`src/rtl/init_io_ctrl_pkg.sv`:
```
// Shared widths, types and FSM state constants for the host init/IO responder.
package init_io_ctrl_pkg;

  localparam int INSTR_L          = 32;
  localparam int INSTR_MEM_ADDR_L = 10;
  localparam int WORD_L           = 32;
  localparam int N_BANKS          = 8;
  localparam int DATA_MEM_ADDR_L  = 9;
  localparam int BANK_IDX_L       = $clog2(N_BANKS);
  localparam int DATA_ADDR_L      = BANK_IDX_L + DATA_MEM_ADDR_L;

  typedef logic [INSTR_MEM_ADDR_L-1:0] instr_addr_t;
  typedef logic [WORD_L-1:0]           word_t;
  typedef logic [BANK_IDX_L-1:0]       bank_idx_t;
  typedef logic [DATA_MEM_ADDR_L-1:0]  bank_addr_t;
  typedef logic [N_BANKS-1:0]          bank_mask_t;
  typedef logic [1:0]                  state_t;

  localparam state_t ST_IDLE = 2'd0;
  localparam state_t ST_RUN  = 2'd1;
  localparam state_t ST_DONE = 2'd2;

  function automatic bank_mask_t bank_onehot(input bank_idx_t idx);
    return bank_mask_t'(1) << idx;
  endfunction

endpackage

```
`src/rtl/init_data_bank_if.sv`:
```
// Data-memory access decode: one-hot bank strobes and the two-stage read-return pipeline.
module init_data_bank_if
  import init_io_ctrl_pkg::*;
(
  input  logic                        clk,
  input  logic                        rst,
  input  logic                        acc_en,
  input  logic                        data_we,
  input  logic                        data_re,
  input  logic [DATA_ADDR_L-1:0]      data_addr,
  input  word_t                       data_in,
  input  logic [N_BANKS*WORD_L-1:0]   bank_rdata,
  output bank_mask_t                  bank_we,
  output bank_mask_t                  bank_re,
  output bank_addr_t                  bank_addr,
  output word_t                       bank_wdata,
  output word_t                       data_out,
  output logic                        acc_err
);

  bank_mask_t bank_we_q, bank_we_d, bank_re_q, bank_re_d;
  bank_addr_t bank_addr_q, bank_addr_d;
  word_t      bank_wdata_q, bank_wdata_d, data_out_q, data_out_d;
  bank_idx_t  rd_bank1_q, rd_bank1_d, rd_bank2_q, rd_bank2_d;
  logic       rd_v2_q, rd_v2_d;
  bank_idx_t  req_bank;

  assign req_bank = data_addr[DATA_ADDR_L-1 -: BANK_IDX_L];

  always_comb begin
    bank_we_d    = '0;
    bank_re_d    = '0;
    bank_addr_d  = bank_addr_q;
    bank_wdata_d = bank_wdata_q;
    rd_bank1_d   = rd_bank1_q;
    rd_v2_d      = |bank_re_q;
    rd_bank2_d   = rd_bank1_q;
    data_out_d   = data_out_q;
    acc_err      = 1'b0;
    // Bank memories register their read at the edge after bank_re; capture one edge later.
    if (rd_v2_q) data_out_d = bank_rdata[int'(rd_bank2_q)*WORD_L +: WORD_L];
    if (data_we || data_re) begin
      if (!acc_en) begin
        acc_err = 1'b1;
      end else if (data_we) begin
        bank_we_d    = bank_onehot(req_bank);
        bank_addr_d  = data_addr[DATA_MEM_ADDR_L-1:0];
        bank_wdata_d = data_in;
        acc_err      = data_re;
      end else begin
        bank_re_d   = bank_onehot(req_bank);
        bank_addr_d = data_addr[DATA_MEM_ADDR_L-1:0];
        rd_bank1_d  = req_bank;
      end
    end
  end

  always_ff @(posedge clk or negedge rst) begin
    if (!rst) begin
      bank_we_q    <= '0;
      bank_re_q    <= '0;
      bank_addr_q  <= '0;
      bank_wdata_q <= '0;
      rd_bank1_q   <= '0;
      rd_bank2_q   <= '0;
      rd_v2_q      <= 1'b0;
      data_out_q   <= '0;
    end else begin
      bank_we_q    <= bank_we_d;
      bank_re_q    <= bank_re_d;
      bank_addr_q  <= bank_addr_d;
      bank_wdata_q <= bank_wdata_d;
      rd_bank1_q   <= rd_bank1_d;
      rd_bank2_q   <= rd_bank2_d;
      rd_v2_q      <= rd_v2_d;
      data_out_q   <= data_out_d;
    end
  end

  assign bank_we    = bank_we_q;
  assign bank_re    = bank_re_q;
  assign bank_addr  = bank_addr_q;
  assign bank_wdata = bank_wdata_q;
  assign data_out   = data_out_q;

endmodule

```
`src/rtl/init_io_ctrl.sv`:
```
// Host init/IO responder: ping-pong instruction writes, banked data access, run sequencing.
// Optional exec_cycles performance counter when INIT_IO_PERF_CNT_EN is defined.
//
// state | meaning
// IDLE  | waiting for a rising edge of enable_execution
// RUN   | core executing; data access and writes to the executing half are rejected
// DONE  | core finished; waits for enable_execution to drop
module init_io_ctrl
  import init_io_ctrl_pkg::*;
(
  input  logic                          clk,
  input  logic                          rst,
  input  logic                          enable_execution,
  input  logic [INSTR_L-1:0]            init_instr,
  input  logic [INSTR_MEM_ADDR_L-1:0]   init_instr_addr,
  input  logic                          init_instr_we,
  input  logic                          io_ping_wr,
  output logic [INSTR_MEM_ADDR_L-1:0]   current_instr_rd_addr,
  input  logic [WORD_L-1:0]             init_data_in,
  output logic [WORD_L-1:0]             init_data_out,
  input  logic [DATA_ADDR_L-1:0]        init_data_addr,
  input  logic                          init_data_we,
  input  logic                          init_data_re,
  output logic                          instr_mem_we,
  output logic [INSTR_MEM_ADDR_L:0]     instr_mem_addr,
  output logic [INSTR_L-1:0]            instr_mem_wdata,
  output logic                          exec_ping,
  output logic                          exec_start,
  input  logic                          exec_done,
  input  logic [INSTR_MEM_ADDR_L-1:0]   exec_instr_rd_addr,
  output logic [N_BANKS-1:0]            bank_we,
  output logic [N_BANKS-1:0]            bank_re,
  output logic [DATA_MEM_ADDR_L-1:0]    bank_addr,
  output logic [WORD_L-1:0]             bank_wdata,
  input  logic [N_BANKS*WORD_L-1:0]     bank_rdata,
`ifdef INIT_IO_PERF_CNT_EN
  output logic [31:0]                   exec_cycles,
`endif
  output logic                          busy,
  output logic                          io_err
);

  state_t                    state_q, state_d;
  logic                      en_prev_q, en_prev_d;
  logic                      exec_start_q, exec_start_d;
  logic                      exec_ping_q, exec_ping_d;
  logic                      busy_q, busy_d;
  instr_addr_t               pc_q, pc_d;
  logic                      instr_we_q, instr_we_d;
  logic [INSTR_MEM_ADDR_L:0] instr_addr_q, instr_addr_d;
  logic [INSTR_L-1:0]        instr_wdata_q, instr_wdata_d;
  logic                      io_err_q, io_err_d;
  logic                      instr_drop;
  logic                      data_err;
  logic                      running;

  assign running = (state_q == ST_RUN);

  always_comb begin
    state_d      = state_q;
    exec_start_d = 1'b0;
    exec_ping_d  = exec_ping_q;
    en_prev_d    = enable_execution;
    case (state_q)
      ST_IDLE: begin
        if (enable_execution && !en_prev_q) begin
          state_d      = ST_RUN;
          exec_start_d = 1'b1;
          exec_ping_d  = ~io_ping_wr;
        end
      end
      ST_RUN:  if (exec_done) state_d = ST_DONE;
      ST_DONE: if (!enable_execution) state_d = ST_IDLE;
      default: state_d = ST_IDLE;
    endcase
    busy_d = (state_d == ST_RUN);
    pc_d   = running ? exec_instr_rd_addr : pc_q;

    // The host may refill only the half the core is not executing from.
    instr_drop    = init_instr_we && running && (io_ping_wr == exec_ping_q);
    instr_we_d    = init_instr_we && !instr_drop;
    instr_addr_d  = instr_addr_q;
    instr_wdata_d = instr_wdata_q;
    if (instr_we_d) begin
      instr_addr_d  = {io_ping_wr, init_instr_addr};
      instr_wdata_d = init_instr;
    end
    io_err_d = io_err_q | instr_drop | data_err;
  end

  always_ff @(posedge clk or negedge rst) begin
    if (!rst) begin
      state_q       <= ST_IDLE;
      en_prev_q     <= 1'b0;
      exec_start_q  <= 1'b0;
      exec_ping_q   <= 1'b0;
      busy_q        <= 1'b0;
      pc_q          <= '0;
      instr_we_q    <= 1'b0;
      instr_addr_q  <= '0;
      instr_wdata_q <= '0;
      io_err_q      <= 1'b0;
    end else begin
      state_q       <= state_d;
      en_prev_q     <= en_prev_d;
      exec_start_q  <= exec_start_d;
      exec_ping_q   <= exec_ping_d;
      busy_q        <= busy_d;
      pc_q          <= pc_d;
      instr_we_q    <= instr_we_d;
      instr_addr_q  <= instr_addr_d;
      instr_wdata_q <= instr_wdata_d;
      io_err_q      <= io_err_d;
    end
  end

`ifdef INIT_IO_PERF_CNT_EN
  logic [31:0] cycles_q, cycles_d;

  always_comb begin
    cycles_d = cycles_q;
    if (exec_start_d) cycles_d = '0;
    else if (running && (cycles_q != 32'hFFFF_FFFF)) cycles_d = cycles_q + 32'd1;
  end

  always_ff @(posedge clk or negedge rst) begin
    if (!rst) cycles_q <= '0;
    else      cycles_q <= cycles_d;
  end

  assign exec_cycles = cycles_q;
`endif

  init_data_bank_if u_data_bank_if (
    .clk        (clk),
    .rst        (rst),
    .acc_en     (!running),
    .data_we    (init_data_we),
    .data_re    (init_data_re),
    .data_addr  (init_data_addr),
    .data_in    (init_data_in),
    .bank_rdata (bank_rdata),
    .bank_we    (bank_we),
    .bank_re    (bank_re),
    .bank_addr  (bank_addr),
    .bank_wdata (bank_wdata),
    .data_out   (init_data_out),
    .acc_err    (data_err)
  );

  assign current_instr_rd_addr = pc_q;
  assign instr_mem_we          = instr_we_q;
  assign instr_mem_addr        = instr_addr_q;
  assign instr_mem_wdata       = instr_wdata_q;
  assign exec_ping             = exec_ping_q;
  assign exec_start            = exec_start_q;
  assign busy                  = busy_q;
  assign io_err                = io_err_q;

endmodule
```
`config.mk`:
```
export PLATFORM = ihp-sg13g2
export DESIGN_NAME = init_io_ctrl
export DESIGN_NICKNAME = d
export VERILOG_FILES = /design/src/rtl/init_io_ctrl_pkg.sv /design/src/rtl/init_data_bank_if.sv /design/src/rtl/init_io_ctrl.sv
export SDC_FILE = /design/constraint.sdc
export NUM_CORES = 1
export LEC_CHECK = 0
export ABC_CLOCK_PERIOD_IN_PS = 1040
export BUFFER_PORTS_ARGS = -buffer_cell sg13g2_buf_2
export CAP_MARGIN = 20
export CORE_UTILIZATION = 42
export DETAILED_ROUTE_END_ITERATION = 12
export GPL_TIMING_DRIVEN = 0
export PLACE_DENSITY = 0.78
export SYNTH_ARGS = -nofsm -noshare
export SYNTH_HDL_FRONTEND = slang
export SYNTH_SLANG_ARGS = --single-unit
```
`constraint.sdc`:
```
create_clock -name clk -period 1.04 [get_ports clk]
set_input_delay 0.052 -clock clk [delete_from_list [all_inputs] [get_ports clk]]
set_output_delay 0.052 -clock clk [all_outputs]
set_load 0.005 [all_outputs]
```
`ihp-sg13g2_excerpts/config.mk`:
```
# From ihp-sg13g2/config.mk (excerpt)
# A value set with ?= is a default, which the design's own settings replace.
export DONT_USE_CELLS += \
sg13g2_lgcp_1 \
sg13g2_sighold \
sg13g2_slgcp_1 \
sg13g2_dfrbp_2
export MIN_ROUTING_LAYER    ?= Metal2
export MAX_ROUTING_LAYER    ?= Metal5
```
`ihp-sg13g2_excerpts/tech.lef`:
```
# From ihp-sg13g2/lef/sg13g2_tech.lef (excerpt)
LAYER Metal2
  TYPE ROUTING ;
  DIRECTION VERTICAL ;
  PITCH 0.48 ;
  WIDTH 0.20 ;
END Metal2
LAYER Metal3
  TYPE ROUTING ;
  DIRECTION HORIZONTAL ;
  PITCH 0.42 ;
  WIDTH 0.20 ;
END Metal3
LAYER Metal4
  TYPE ROUTING ;
  DIRECTION VERTICAL ;
  PITCH 0.48 ;
  WIDTH 0.20 ;
END Metal4
LAYER Metal5
  TYPE ROUTING ;
  DIRECTION HORIZONTAL ;
  PITCH 0.42 ;
  WIDTH 0.20 ;
END Metal5
# From ihp-sg13g2/lef/sg13g2_stdcell.lef (excerpt)
SITE CoreSite
  CLASS CORE ;
  SIZE 0.48 BY 3.78 ;
END CoreSite
```
`ihp-sg13g2_excerpts/setRC.tcl`:
```
# From ihp-sg13g2/setRC.tcl (excerpt)
# Resistance in kohm and capacitance in pF, per um of wire. Final timing uses extracted values instead.
set_layer_rc -layer Metal2 -resistance 2.53519E-03 -capacitance 1.69121E-04
set_layer_rc -layer Metal3 -resistance 1.54329E-03 -capacitance 1.82832E-04
set_layer_rc -layer Metal4 -resistance 6.31424E-04 -capacitance 1.66454E-04
set_layer_rc -layer Metal5 -resistance 6.84051E-04 -capacitance 8.57431E-05
set_wire_rc -signal -resistance 2.07259E-03 -capacitance 1.73072E-04
set_wire_rc -clock -resistance 2.48603E-03 -capacitance 1.44812E-04
```
`ihp-sg13g2_excerpts/cells.lib`:
```
/* An excerpt, not the whole library; the values are those that the flow read. It holds, for a
   selection of cell families, the type with the most total area after synthesis of run 1. Some
   cells of the worst setup path after layout of run 1 are included. Delay tables are given for some
   arcs of that path. Where several tables fit an arc's edges, the slowest sets its delay; tables
   that set no delay on this path are left out. Further tables are examples, with their first few
   index points only. Everything else is left out. */
/* ihp-sg13g2/lib/sg13g2_stdcell_typ_1p20V_25C.lib */
library (sg13g2_stdcell_typ_1p20V_25C) {
  delay_model : table_lookup;
  capacitive_load_unit (1,pf);
  leakage_power_unit : "1pW";
  time_unit : "1ns";
  voltage_unit : "1V";
  nom_temperature : 25;
  nom_voltage : 1.2;
  operating_conditions (sg13g2_stdcell_typ_1p20V_25C) {
    process : 1;
    temperature : 25;
    voltage : 1.2;
  }
  lu_table_template (TIMING_DELAY_7x7ds1) {
    variable_1 : input_net_transition;
    variable_2 : total_output_net_capacitance;
  }
  power_lut_template (passive_POWER_7x1ds1) {
    variable_1 : input_transition_time;
  }
  cell (sg13g2_buf_16) {
    area : 45.36;
    cell_leakage_power : 1385.39;
    pin (X) {
      direction : "output";
      function : "A";
      timing () {
        related_pin : "A";
        timing_sense : positive_unate;
        timing_type : combinational;
        cell_rise (TIMING_DELAY_7x7ds1) {
          index_1 ("0.0186, 0.0966, 0.174, 0.3294, 0.6408, 1.263, 2.5074");
          index_2 ("0.001, 0.3744, 0.624, 1.0368, 1.728, 2.88, 4.8");
          values ( \
            "0.0559696, 0.129942, 0.174003, 0.246122, 0.366899, 0.567565, 0.901839", \
            "0.09361, 0.168776, 0.212744, 0.284899, 0.405533, 0.606663, 0.940961", \
            "0.118026, 0.195208, 0.238981, 0.311206, 0.431669, 0.632459, 0.966917", \
            "0.153532, 0.234971, 0.278392, 0.350112, 0.470125, 0.670778, 1.00496", \
            "0.20233, 0.294003, 0.336776, 0.408536, 0.527923, 0.72739, 1.06152", \
            "0.267844, 0.375442, 0.419163, 0.490642, 0.60992, 0.808407, 1.14129", \
            "0.357741, 0.487835, 0.534002, 0.609052, 0.728364, 0.926306, 1.25873" \
          );
        }
      }
    }
    pin (A) {
      direction : "input";
      capacitance : 0.0170499;
      rise_capacitance : 0.0173358;
      fall_capacitance : 0.016764;
    }
  }
  cell (sg13g2_dfrbpq_1) {
    area : 48.9888;
    cell_leakage_power : 510.516;
    pin (Q) {
      direction : "output";
      function : "IQ";
    }
    pin (CLK) {
      direction : "input";
      capacitance : 0.00276968;
      rise_capacitance : 0.00296935;
      fall_capacitance : 0.00253673;
      internal_power () {
        rise_power (passive_POWER_7x1ds1) {
          index_1 ("0.0186, 0.0966, 0.174");
          values ( \
            "0.0110468, 0.0106605, 0.0106869" \
          );
        }
      }
    }
    pin (D) {
      direction : "input";
      capacitance : 0.00141962;
      rise_capacitance : 0.00140953;
      fall_capacitance : 0.00142972;
    }
    pin (RESET_B) {
      direction : "input";
      capacitance : 0.00508666;
      rise_capacitance : 0.00509659;
      fall_capacitance : 0.00507838;
    }
    ff (IQ,IQN) {
      clear : "RESET_B'";
      clocked_on : "CLK";
      next_state : "D";
    }
  }
  cell (sg13g2_dfrbpq_2) {
    area : 50.8032;
    pin (Q) {
      direction : "output";
      function : "IQ";
      timing () {
        related_pin : "CLK";
        timing_sense : non_unate;
        timing_type : rising_edge;
        cell_rise (TIMING_DELAY_7x7ds1) {
          index_1 ("0.0186, 0.0966, 0.174, 0.3294, 0.6408, 1.263, 2.5074");
          index_2 ("0.001, 0.0468, 0.078, 0.1296, 0.216, 0.36, 0.6");
          values ( \
            "0.167479, 0.239245, 0.282804, 0.354412, 0.474129, 0.673521, 1.006", \
            "0.205028, 0.276785, 0.320311, 0.392013, 0.511729, 0.711206, 1.04357", \
            "0.230715, 0.302456, 0.345941, 0.417511, 0.537241, 0.736556, 1.0695", \
            "0.269105, 0.340814, 0.384362, 0.455974, 0.575667, 0.774967, 1.10725", \
            "0.3243, 0.396061, 0.439583, 0.511148, 0.630938, 0.830225, 1.16242", \
            "0.400433, 0.47233, 0.515871, 0.587529, 0.707205, 0.906748, 1.23883", \
            "0.502744, 0.575123, 0.618683, 0.690349, 0.810033, 1.00941, 1.34157" \
          );
        }
      }
    }
    pin (CLK) {
      direction : "input";
      capacitance : 0.00277906;
      rise_capacitance : 0.00297907;
      fall_capacitance : 0.00254571;
    }
    pin (D) {
      direction : "input";
      capacitance : 0.00142328;
      rise_capacitance : 0.00141333;
      fall_capacitance : 0.00143324;
    }
    pin (RESET_B) {
      direction : "input";
      capacitance : 0.00513072;
      rise_capacitance : 0.00514108;
      fall_capacitance : 0.00512209;
    }
    ff (IQ,IQN) {
      clear : "RESET_B'";
      clocked_on : "CLK";
      next_state : "D";
    }
  }
  cell (sg13g2_mux2_1) {
    area : 18.144;
    cell_leakage_power : 246.339;
    pin (X) {
      direction : "output";
      function : "(!S*A0)+(S*A1)";
      timing () {
        related_pin : "S";
        timing_sense : negative_unate;
        timing_type : combinational;
        when : "(A0 * !A1)";
        cell_fall (TIMING_DELAY_7x7ds1) {
          index_1 ("0.0186, 0.0966, 0.174, 0.3294, 0.6408, 1.263, 2.5074");
          index_2 ("0.001, 0.0234, 0.039, 0.0648, 0.108, 0.18, 0.3");
          values ( \
            "0.138607, 0.204684, 0.240811, 0.299048, 0.395457, 0.555442, 0.821987", \
            "0.171992, 0.237997, 0.274246, 0.332492, 0.428918, 0.58914, 0.855724", \
            "0.193266, 0.259153, 0.295551, 0.353757, 0.450214, 0.610351, 0.876965", \
            "0.223782, 0.289763, 0.326061, 0.384371, 0.480781, 0.640974, 0.90745", \
            "0.268417, 0.334422, 0.370815, 0.429111, 0.525507, 0.685743, 0.952196", \
            "0.330238, 0.396961, 0.433315, 0.491585, 0.588106, 0.748273, 1.01484", \
            "0.412935, 0.481315, 0.517845, 0.576458, 0.672935, 0.833431, 1.0999" \
          );
        }
      }
    }
    pin (A0) {
      direction : "input";
      capacitance : 0.00278055;
      rise_capacitance : 0.00282301;
      fall_capacitance : 0.00273808;
    }
    pin (A1) {
      direction : "input";
      capacitance : 0.00288461;
      rise_capacitance : 0.0029269;
      fall_capacitance : 0.00284232;
    }
    pin (S) {
      direction : "input";
      capacitance : 0.00505031;
      rise_capacitance : 0.00509659;
      fall_capacitance : 0.00500403;
    }
  }
  cell (sg13g2_nand2_1) {
    area : 7.2576;
    cell_leakage_power : 81.2456;
    pin (Y) {
      direction : "output";
      function : "!(A*B)";
    }
    pin (A) {
      direction : "input";
      capacitance : 0.00288593;
      rise_capacitance : 0.00292764;
      fall_capacitance : 0.00284422;
    }
    pin (B) {
      direction : "input";
      capacitance : 0.00297812;
      rise_capacitance : 0.00309603;
      fall_capacitance : 0.0028602;
    }
  }
  cell (sg13g2_nor2_1) {
    area : 7.2576;
    cell_leakage_power : 82.9235;
    pin (Y) {
      direction : "output";
      function : "!(A+B)";
    }
    pin (A) {
      direction : "input";
      capacitance : 0.00304068;
      rise_capacitance : 0.00301218;
      fall_capacitance : 0.00306918;
    }
    pin (B) {
      direction : "input";
      capacitance : 0.00291906;
      rise_capacitance : 0.00299277;
      fall_capacitance : 0.00284534;
    }
  }
}
```
## Cells and area after synthesis of run 1, for the excerpt's cell types

Instances and area:

| cell | number | total area (um^2) |
|---|---|---|
| dfrbpq_1 | 156 | 7642.3 |
| mux2_1 | 256 | 4644.9 |
| buf_16 | 16 | 725.8 |
| nor2_1 | 11 | 79.8 |
| nand2_1 | 9 | 65.3 |
| types not in the excerpt (19) | 90 | 1928.6 |
| all cells | 538 | 15086.7 |

## Cell delays on the worst setup path of the routed design of run 1

With extracted wires. A load is pins plus wire; the timer also models wire resistance, so a delay can differ from the table's value at that load.

| launch | value |
|---|---|
| path type | reg-to-reg |
| clock arrival at the launching flip-flop | 0.3625 ns |

Arc by arc:

| cell | timing arc | transitions | wire delay to the input (ns) | input slew (ns) | fanout | load capacitance (pF) | cell delay (ns) | arrival at the output (ns) |
|---|---|---|---|---|---|---|---|---|
| dfrbpq_2 | CLK->Q | rise->rise | 0.0000 | 0.0281 | 2 | 0.0403 | 0.2331 | 0.5956 |
| buf_16 | A->X | rise->rise | 0.0007 | 0.0918 | 3 | 0.0590 | 0.1027 | 0.6990 |
| buf_16 | A->X | rise->rise | 0.0002 | 0.0309 | 8 | 0.1582 | 0.0912 | 0.7904 |
| buf_16 | A->X | rise->rise | 0.0039 | 0.0524 | 2 | 0.0307 | 0.0781 | 0.8724 |
| buf_16 | A->X | rise->rise | 0.0008 | 0.0230 | 8 | 0.0771 | 0.0727 | 0.9459 |
| mux2_1 | S->X | rise->fall | 0.0011 | 0.0320 | 1 | 0.0073 | 0.1630 | 1.1100 |
| mux4_1 | A2->X | fall->fall | 0.0001 | 0.0457 | 1 | 0.0126 | 0.2228 | 1.3329 |
| mux2_1 | A1->X | fall->fall | 0.0002 | 0.0699 | 1 | 0.0022 | 0.1218 | 1.4550 |

| end of the path | value |
|---|---|
| arrival | 1.4550 ns |
| data required time | 1.2833 ns |
| slack | -0.1717 ns |

==> metrics.cfg, run 1 <==
[floorplan]
dieArea_um2 = 50400
rows = 49
well_tap_count = 0
core_um2 = 35000
start_util_pct = 43.1
pin_count = 507
die_w_um = 225
die_h_um = 225

[timing]
hold_viol = 0
max_freq_mhz = 825
drv_fanout = 1
setup_viol = 32
tns_ns = -4.22
rsz0062_at_grt = yes
max_slew.worst_pin.slew_ns = 0.300
drv_slew = 0
layout_min_cycle_time_ns = 1.21
max_slew_margin_pct = 88.0
finalCritPeriodShare_pct = 117
setup_ws_ns = -0.172
skew_ns = 0.0133

[setup_path]
cp.arrival_ns = 1.46
rr_endpoint = u_data_bank_if.data_out[19]
reg2reg_slack_ns = -0.17
worst-r2r-cell-count = 7
startpoint = u_data_bank_if.rd_bank2_q[2]
crit_path_end_kind = flip-flop
worstSetupPathType = reg -> reg
regToRegStartpoint = u_data_bank_if.rd_bank2_q[2]
cp.required_ns = 1.28
cp-start-kind = flip-flop
crit_path_max_fanout = 8

[cells_and_area]
area_growth_pct = 60.5
nets = 1633
fill_cells = 1428
ff_latch_area_um2 = 7650
fin_area_um2 = 24200
utilization_pct = 69.1
post_route_cells_drive_above_1_share_pct = 50.0
multi_input_area_um2 = 6300
antenna-diode-count = 0

[global_routing]
groute.usage.overall_pct = 13.1
grt_overflow_total = 0
grt_pass1_vias = 8174
grt_max_degree = 17
grt_pass1_wl_mm = 71.9
antenna_found_initial = 0

[placement]
routabilityCongestion = 0.637
portBuffers = 503
detailed_place_hpwl_mm = 38.4
dpl_cell_area_um2 = 20100

[drt]
drt_iter0_drc = 403
metal2_length_mm = 28.7
antenna_left = 0
wl_metal4_mm = 2.19
top_layer_used = Metal5
drc = 0
dr.pass1.iters = 5
wl_per_cell_um = 40.6
dr_wl_metal3_mm = 20.8
routed-via-count = 7626
drt_wl_total_mm = 51.8
viasPerCell = 5.98

[synthesis]
synthTopCellsByArea = dfrbpq_1 (51%), mux2_1 (31%), mux4_1 (8.1%)
synth-seq-area-share_pct = 50.7
yosys.area.top_type = dfrbpq_1
synth_top_area_share_pct = 50.7
ys_warn_count = 1
synth_area_um2 = 15100
syn-num-nets = 898
avgSynthCellArea_um2 = 28.0
synthCells = 538
yosys.cell_types.count = 24
synth_seq_cells = 156

[cts]
cts-root-buf = buf_8
clk_latency_ns = 0.38
numCtsBuffers = 49
cts.path.max_buffers = 3
h-tree-depth = 5
cts_tree = done
clkTransAtPathRegs_ns = 0.03
clock-sinks = 156

[power]
power_w = 0.0251
p_leak_nw = 967
vdd_drop_max_mv = 13.3
power.density_nw_per_um2 = 1040

[worst_hold_path]
min_path_type = in -> async

[status]
violations = max-fanout violations, negative setup slack
run_status = finished with violations

[run]
drv_cap = 0

[cells by family (layout without fill, tap and decap cells)]
kind of cell	count (synthesis)	in the layout	share of synthesized area [%]
buf+inv	47	784	7.70
simple gates	41	41	2.36
compound gates	5	5	0.324
mux	288	288	38.9
xor+xnor	1	1	0.0962
flops	156	156	50.7
[where the power goes]
group	switching, W	internal (W)	total [W]
Combinational	0.00262	0.00500	0.00762
Sequential	0.000599	0.0102	0.0108
Clock	0.00213	0.00457	0.00670
Total	0.00535	0.0197	0.0251
[worst max path at each step]
stage / to / slack (ns) / depth (start not counted)
after CTS: u_data_bank_if.data_out[19] / -0.18 / 7
after global placement: u_data_bank_if.data_out[24] / -1.14 / 1
after floorplan: u_data_bank_if.data_out[0] / 0.01 / 6
after global routing: u_data_bank_if.data_out[29] / -0.22 / 7
final: u_data_bank_if.data_out[19] / -0.17 / 7
after detailed placement: u_data_bank_if.data_out[31] / -1.03 / 8
[cell usage in the layout (no fill, tap or decap)]
master / count
a21oi_1: 1
a22oi_1: 2
buf_1: 47
buf_16: 46
buf_2: 520
buf_4: 4
buf_8: 57
dfrbpq_1: 152
dfrbpq_2: 4
dlygate4sd3_1: 102
inv_1: 8
mux2_1: 256
mux4_1: 32
nand2_1: 6
nand2_2: 3
nand2b_1: 3
nand2b_2: 1
nand3_1: 1
nand3b_1: 1
nor2_1: 11
nor2b_1: 1
nor2b_2: 1
nor3_1: 7
nor3_2: 1
nor4_1: 4
o21ai_1: 2
or2_1: 1
xnor2_1: 1
[stage by stage]
step	std cells	hold slack, ns	worst slack (ns)
floorplan	538	0.0842	0.0145
global placement	1041	0.149	-1.14
detailed placement	1101	0.150	-1.03
CTS	1265	0.0758	-0.182
global route	1275	0.0768	-0.219
finish	1275	0.0494	-0.172
[worst max-delay path: stages (launching register included)]
cell	delay, ns
dfrbpq_2	0.23
buf_16	0.10
buf_16	0.09
buf_16	0.08
buf_16	0.07
mux2_1	0.16
mux4_1	0.22
mux2_1	0.12
[what timing repair did]
item | 4_1_cts | 5_1_grt
hold buffers | 102 | 0
endpoints found under the setup margin | 114 | 96
endpoints found under the hold margin | 112 | 0
resized for setup | 92 | 17
pin swaps | 0 | 2
gates cloned | 0 | 0
setup buffers | 10 | 11
[registers in the layout, summed over array words and instances (netlist names)]
signal / flops
u_data_bank_if.bank_re: 8
u_data_bank_if.bank_wdata: 32
instr_mem_addr: 11
u_data_bank_if.bank_we: 8
u_data_bank_if.rd_bank1_q: 3
instr_mem_we: 1
u_data_bank_if.rd_v2_q: 1
en_prev_q: 1
u_data_bank_if.bank_addr: 9
state_q: 2
exec_start: 1
io_err: 1
exec_ping: 1
current_instr_rd_addr: 10
instr_mem_wdata: 32
u_data_bank_if.data_out: 32
u_data_bank_if.rd_bank2_q: 3
[area by class of cell]
cell class	instances	area share, %
plain buffers	41	4.65
multi-input cells	335	26.0
clock inverters	4	0.0899
clock buffers	49	6.21
repair buffers	686	31.3
flip-flops and latches	156	31.6
inverters	4	0.0899
[routing by layer]
metal	track usage, %	up-vias
Metal5	0	-
Metal1	-	3630
Metal3	18.8	258
Metal4	0.971	4
Metal2	34.4	3734
[synthesized netlist by cell type, drive strengths merged]
master  instances
mux2          256
dfrbpq        156
buf            43
mux4           32
nor2           11
nand2           9
nor3            8
inv             4
nand2b          4
nor4            4
a22oi           2
nor2b           2
o21ai           2
a21oi           1
nand3           1
nand3b          1
or2             1
xnor2           1
No activity file was read; power rests on OpenSTA's default activity.
==> run 2, diff against run 1 <==
GPL_ROUTABILITY_DRIVEN = 0   (was unset)
GPL_TIMING_DRIVEN = unset   (was 0)
==> run 2 against run 1 <==
  * Final cell count fell by 0.71%
  * Sequential cell count did not move
  * Setup slack improved by 0.12 ns
  * Critical path depth fell by 1
  * Clock skew fell by 0.0041 ns
  * Die area did not move
  * Critical endpoint is now u_data_bank_if.data_out[17]
  * Power fell by 3.3%
  * Clock power barely moved
  * Cell area fell by 3.0%
  * Critical path type unchanged
  * The run still ends with max-fanout violations, negative setup slack unresolved
  * Register-to-register slack improved by 0.12 ns
  * Worst hold slack improved by 0.025 ns
  * Clock-buffer cell count did not move
==> metrics.cfg, run 2 (synthesis gave the netlist of run 1 again) <==
[drt]
drt_iter0_drc = 465
antenna_left = 0
dr.pass1.iters = 5
viasPerCell = 5.80
drc = 0
drt_wl_total_mm = 48.4
wl_per_cell_um = 38.2
routed-via-count = 7348

[cells_and_area]
utilization_pct = 67.0
layout_common_cells = buf_2 (528), mux2_1 (256), dfrbpq_1 (153)
layout_commonest_cell = buf_2
nets = 1624
fill_cells = 1468
layout.cells.non_filler = 1266
fin_area_um2 = 23500
post_route_cells_drive_above_1_share_pct = 49.8
area_growth_pct = 55.6
antenna-diode-count = 0

[setup_path]
critPathMaxStageDelay_ns = 0.22
crit_path_end_kind = flip-flop
cp.required_ns = 1.29
cp-start-kind = flip-flop
crit_path_top_delay_cell = mux4_1
worstSetupPathType = reg -> reg
cp_cell_sequence = buf_8 > buf_16 > buf_16 > mux2_1 > mux4_1 > mux2_1
cp.arrival_ns = 1.34
crit_path_max_fanout = 8

[run]
drv_cap = 0

[floorplan]
well_tap_count = 0
core_um2 = 35000
rows = 49
start_util_pct = 43.1
die_h_um = 225
dieArea_um2 = 50400
pin_count = 507
die_w_um = 225

[timing]
drv_fanout = 1
hold_viol = 0
max_slew_margin_pct = 90.5
layout_min_cycle_time_ns = 1.09
setup_viol = 20
setup_ws_ns = -0.0511
skew_ns = 0.00921
max_freq_mhz = 917
tns_ns = -0.458
rsz0062_at_grt = yes
max_slew.worst_pin.slew_ns = 0.238
drv_slew = 0
finalCritPeriodShare_pct = 105

[status]
violations = max-fanout violations, negative setup slack
run_status = finished with violations

[power]
pwr-share-comb_pct = 28.0
intPower_w = 0.0192
power.density_nw_per_um2 = 1030
power.switching_w = 0.00505
p_leak_nw = 994
power_frac_clock_pct = 27.5
power_w = 0.0243
vdd_drop_max_mv = 13.3
swShare_pct = 20.8
seqPwrFrac_pct = 44.4

[global_routing]
grt_pass1_vias = 7934
grt_overflow_total = 0
grt_max_degree = 17
groute.usage.overall_pct = 12.2
grt_pass1_wl_mm = 67.9
antenna_found_initial = 0

[cts]
clk_latency_ns = 0.37
numCtsBuffers = 49
h-tree-depth = 5
clock-sinks = 156
cts_tree = done
cts.path.max_buffers = 3
cts-root-buf = buf_8
clkTransAtPathRegs_ns = 0.03

[placement]
dpl_cell_area_um2 = 19600
detailed_place_hpwl_mm = 36.0
portBuffers = 506
dp_cells = 1102

[worst_hold_path]
min_path_type = in -> async

## run 2: changes by cell type in the layout (fill, tap and decap cells not counted)
| cell | delta |
|---|---|
| dfrbpq_1 | +1 |
| buf_4 | +6 |
| nand2_2 | -1 |
| buf_16 | -20 |
| buf_8 | +3 |
| buf_2 | +8 |
| nand2_1 | +1 |
| nor3_2 | -1 |
| nor3_1 | +1 |
| dfrbpq_2 | -1 |
| buf_1 | -6 |
## run 2: metal layers
layer | vias up | part of all wire, % | wire length, µm | track usage (%)
Metal1 | 3621 | - | - | -
Metal2 | 3560 | 58 | 28100 | 33.0
Metal3 | 167 | 39 | 18600 | 16.7
Metal4 | 0 | 3.4 | 1660 | 0.807
Metal5 | - | 0 | 0 | 0
## run 2: layout make-up
cell class | instances | area, µm² | share of cell area (%)
Timing Repair Buffer | 718 | 7990 | 34.0
Sequential cell | 156 | 7650 | 32.6
Multi-Input combinational cell | 335 | 6290 | 26.8
Clock buffer | 49 | 1500 | 6.41
Clock inverter | 4 | 21.8 | 0.0928
Inverter | 4 | 21.8 | 0.0928
## run 2: power groups by stage
stage          sequential [W]  combinational (W)  clock, W
2_1_floorplan          0.0107            0.00390         0
3_3_place_gp           0.0108            0.00580         0
3_5_place_dp           0.0108            0.00587         0
4_1_cts                0.0107            0.00635   0.00670
5_1_grt                0.0109            0.00716   0.00705
6_report               0.0108            0.00680   0.00668
## run 2: path summary, 6_finish.rpt
| check | to | from | cells past startpoint | slack [ns] |
|---|---|---|---|---|
| worst max-delay path | u_data_bank_if.data_out[17] | u_data_bank_if.rd_bank2_q[2] | 6 | -0.05 |
| worst min-delay path | instr_mem_addr[6] | rst | 2 | 0.07 |
| worst max register to register | u_data_bank_if.data_out[17] | u_data_bank_if.rd_bank2_q[2] | 6 | -0.05 |
| worst min register to register | u_data_bank_if.rd_bank2_q[1] | u_data_bank_if.rd_bank1_q[1] | 0 | 0.21 |
| max in group asynchronous | en_prev_q | rst | 3 | 0.59 |
| min in group clk | u_data_bank_if.data_out[11] | bank_rdata[171] | 4 | 0.12 |
## run 2: metrics by stage
stage,hold slack (ns),worst slack [ns]
after CTS,0.0751,-0.0670
final,0.0745,-0.0511
after global placement,0.149,-0.146
after floorplan,0.0842,0.0145
after global routing,0.0801,-0.0994
after detailed placement,0.151,-0.349
## run 2: worst max-delay path, delay by kind of cell (launching register included)
| family | cells | cell delay (ns) |
|---|---|---|
| flops | 1 | 0.21 |
| buf+inv | 3 | 0.24 |
| mux | 3 | 0.53 |
## run 2: timing repair
action                     in CTS  in global routing
hold endpoints to repair      118                  0
setup buffers                   2                  9
resized for setup              39                 35
hold buffers                  102                  0
cloned                          0                  0
pin swaps                       0                  2
setup endpoints to repair      46                 60
==> run 3, diff against run 2 <==
CORE_UTILIZATION = 40   (was 42)
PLACE_DENSITY = 0.75   (was 0.78)
==> run 3 against run 2 <==
  * The run still ends with max-fanout violations, negative setup slack unresolved
  * Via count is 1.6% lower
  * Sequential power about the same
  * Combinational power about the same
  * Power decreased by 0.25%
  * Sequential share of layout area hardly changed
  * Die area grew 4.2%
  * Clock power is essentially flat
  * Final cell count fell by 0.63%
  * Register-to-register slack better by 0.03 ns
  * Worst hold slack gained 0.0030 ns
  * Global-route usage fell by 1.0 points
  * Sequential cell count unchanged
  * Largest cell class unchanged
  * Largest power group unchanged
==> metrics.cfg, run 3 (synthesis gave the netlist of run 1 again) <==
[power]
p_leak_nw = 1130
seqPwrFrac_pct = 44.5
swShare_pct = 20.6
power.density_nw_per_um2 = 1030
pwr-share-comb_pct = 28.0
vdd_drop_max_mv = 36.9
power.switching_w = 0.00498
power_frac_clock_pct = 27.5
intPower_w = 0.0192

[timing]
finalCritPeriodShare_pct = 102
max_freq_mhz = 946
max_slew.worst_pin.slew_ns = 0.254
skew_ns = 0.00929
drv_slew = 0
max_slew_margin_pct = 89.9
rsz0062_at_grt = yes
setup_viol = 13
setup_ws_ns = -0.0168
tns_ns = -0.0971
hold_viol = 0
layout_min_cycle_time_ns = 1.06
drv_fanout = 1

[cells_and_area]
post_route_cells_drive_above_1_share_pct = 50.2
nets = 1616
antenna-diode-count = 0
fin_area_um2 = 23500
layout_common_cells = buf_2 (530), mux2_1 (256), dfrbpq_1 (154)
area_growth_pct = 55.6
fill_cells = 1711
layout_commonest_cell = buf_2
multi_input_area_um2 = 6290
ff_latch_area_um2 = 7650

[floorplan]
pin_count = 507
die_w_um = 229
die_h_um = 229
rows = 51
start_util_pct = 40.4
core_um2 = 37400
dieArea_um2 = 52500
well_tap_count = 0

[setup_path]
cp.arrival_ns = 1.31
cp.required_ns = 1.29
crit_path_end_kind = flip-flop
worstSetupPathType = reg -> reg
cp-start-kind = flip-flop
crit_path_max_fanout = 7

[global_routing]
grt_max_degree = 17
grt_overflow_total = 0
antenna_found_initial = 0
grt_pass1_wl_mm = 65.2
grt_pass1_vias = 7820
groute.usage.overall_pct = 11.1

[run]
drv_cap = 0

[drt]
drt_wl_total_mm = 46.6
wl_per_cell_um = 37.0
viasPerCell = 5.74
dr.pass1.iters = 4
routed-via-count = 7227
antenna_left = 0
metal2_length_mm = 27.1
top_layer_used = Metal4
dr_wl_metal3_mm = 18.5
drt_iter0_drc = 471
wl_metal4_um = 968
drc = 0

[placement]
detailed_place_hpwl_mm = 35.4
portBuffers = 506
dpl_cell_area_um2 = 19900

[status]
violations = max-fanout violations, negative setup slack
run_status = finished with violations

[cts]
clk_latency_ns = 0.37
clkTransAtPathRegs_ns = 0.03
clock-sinks = 156
cts_tree = done
numCtsBuffers = 49
cts-root-buf = buf_8
cts.path.max_buffers = 3
h-tree-depth = 5

[worst_hold_path]
min_path_type = in -> async

==> run 3: changes by cell type in the layout (fill, tap and decap cells not counted) <==
cell,previous run,this run
nand2_2,2,1
buf_2,528,530
dfrbpq_2,3,2
buf_4,10,11
nand2_1,7,8
dfrbpq_1,153,154
buf_16,26,29
buf_1,41,31
buf_8,60,56
==> run 3: cell type report <==
type / instances / area share (%)
Inverter: 4 / 0.0928
Timing Repair Buffer: 710 / 34.0
Multi-Input combinational cell: 335 / 26.8
Clock inverter: 4 / 0.0928
Clock buffer: 49 / 6.41
Sequential cell: 156 / 32.6
==> run 3: worst paths after layout <==
kind | startpoint | end | slack (ns) | cells after the start
worst max-delay path | u_data_bank_if.rd_bank2_q[2] | u_data_bank_if.data_out[30] | -0.02 | 6
worst min-delay path | rst | u_data_bank_if.data_out[1] | 0.08 | 2
worst max register to register | u_data_bank_if.rd_bank2_q[2] | u_data_bank_if.data_out[30] | -0.02 | 6
worst min register to register | u_data_bank_if.rd_bank1_q[1] | u_data_bank_if.rd_bank2_q[1] | 0.20 | 0
max in group asynchronous | rst | instr_mem_wdata[30] | 0.60 | 3
min in group clk | bank_rdata[180] | u_data_bank_if.data_out[20] | 0.11 | 4
==> run 3: power groups by stage <==
stage | clock network (W) | registers, W | logic [W]
after floorplan | 0 | 0.0107 | 0.00390
after global placement | 0 | 0.0107 | 0.00608
after detailed placement | 0 | 0.0108 | 0.00617
after CTS | 0.00667 | 0.0107 | 0.00647
after global routing | 0.00703 | 0.0109 | 0.00717
final | 0.00666 | 0.0108 | 0.00678
==> run 3: worst max-delay path, stage by stage, from the launching register on <==
cell and delay (ns):
dfrbpq_1 0.19, buf_8 0.10, buf_16 0.09, buf_16 0.07
mux2_1 0.16, mux4_1 0.21, mux2_1 0.13
==> run 3: timing repair <==
item | 4_1_cts | 5_1_grt
setup endpoints to repair | 28 | 97
cloned | 0 | 0
hold endpoints to repair | 119 | 0
hold buffers | 102 | 0
setup buffers | 1 | 5
gates resized for setup | 10 | 26
==> run 3: routing by layer <==
layer   vias up  global-route usage, %
Metal1     3598                      -
Metal3      146                   15.9
Metal4        0                  0.116
Metal5        -                      0
Metal2     3483                   30.0
==> run 3: through the flow <==
stage	instances	power (W)	setup slack, ns	hold slack, ns	utilization, %
3_3_place_gp	1097	0.0168	-0.0320	0.152	53.2
5_1_grt	1258	0.0251	-0.0613	0.0697	62.8
4_1_cts	1253	0.0239	-0.0118	0.0687	61.9
2_1_floorplan	538	0.0146	0.0145	0.0842	-
3_5_place_dp	1097	0.0169	-0.0355	0.157	53.2
6_report	1258	0.0242	-0.0168	0.0775	62.8
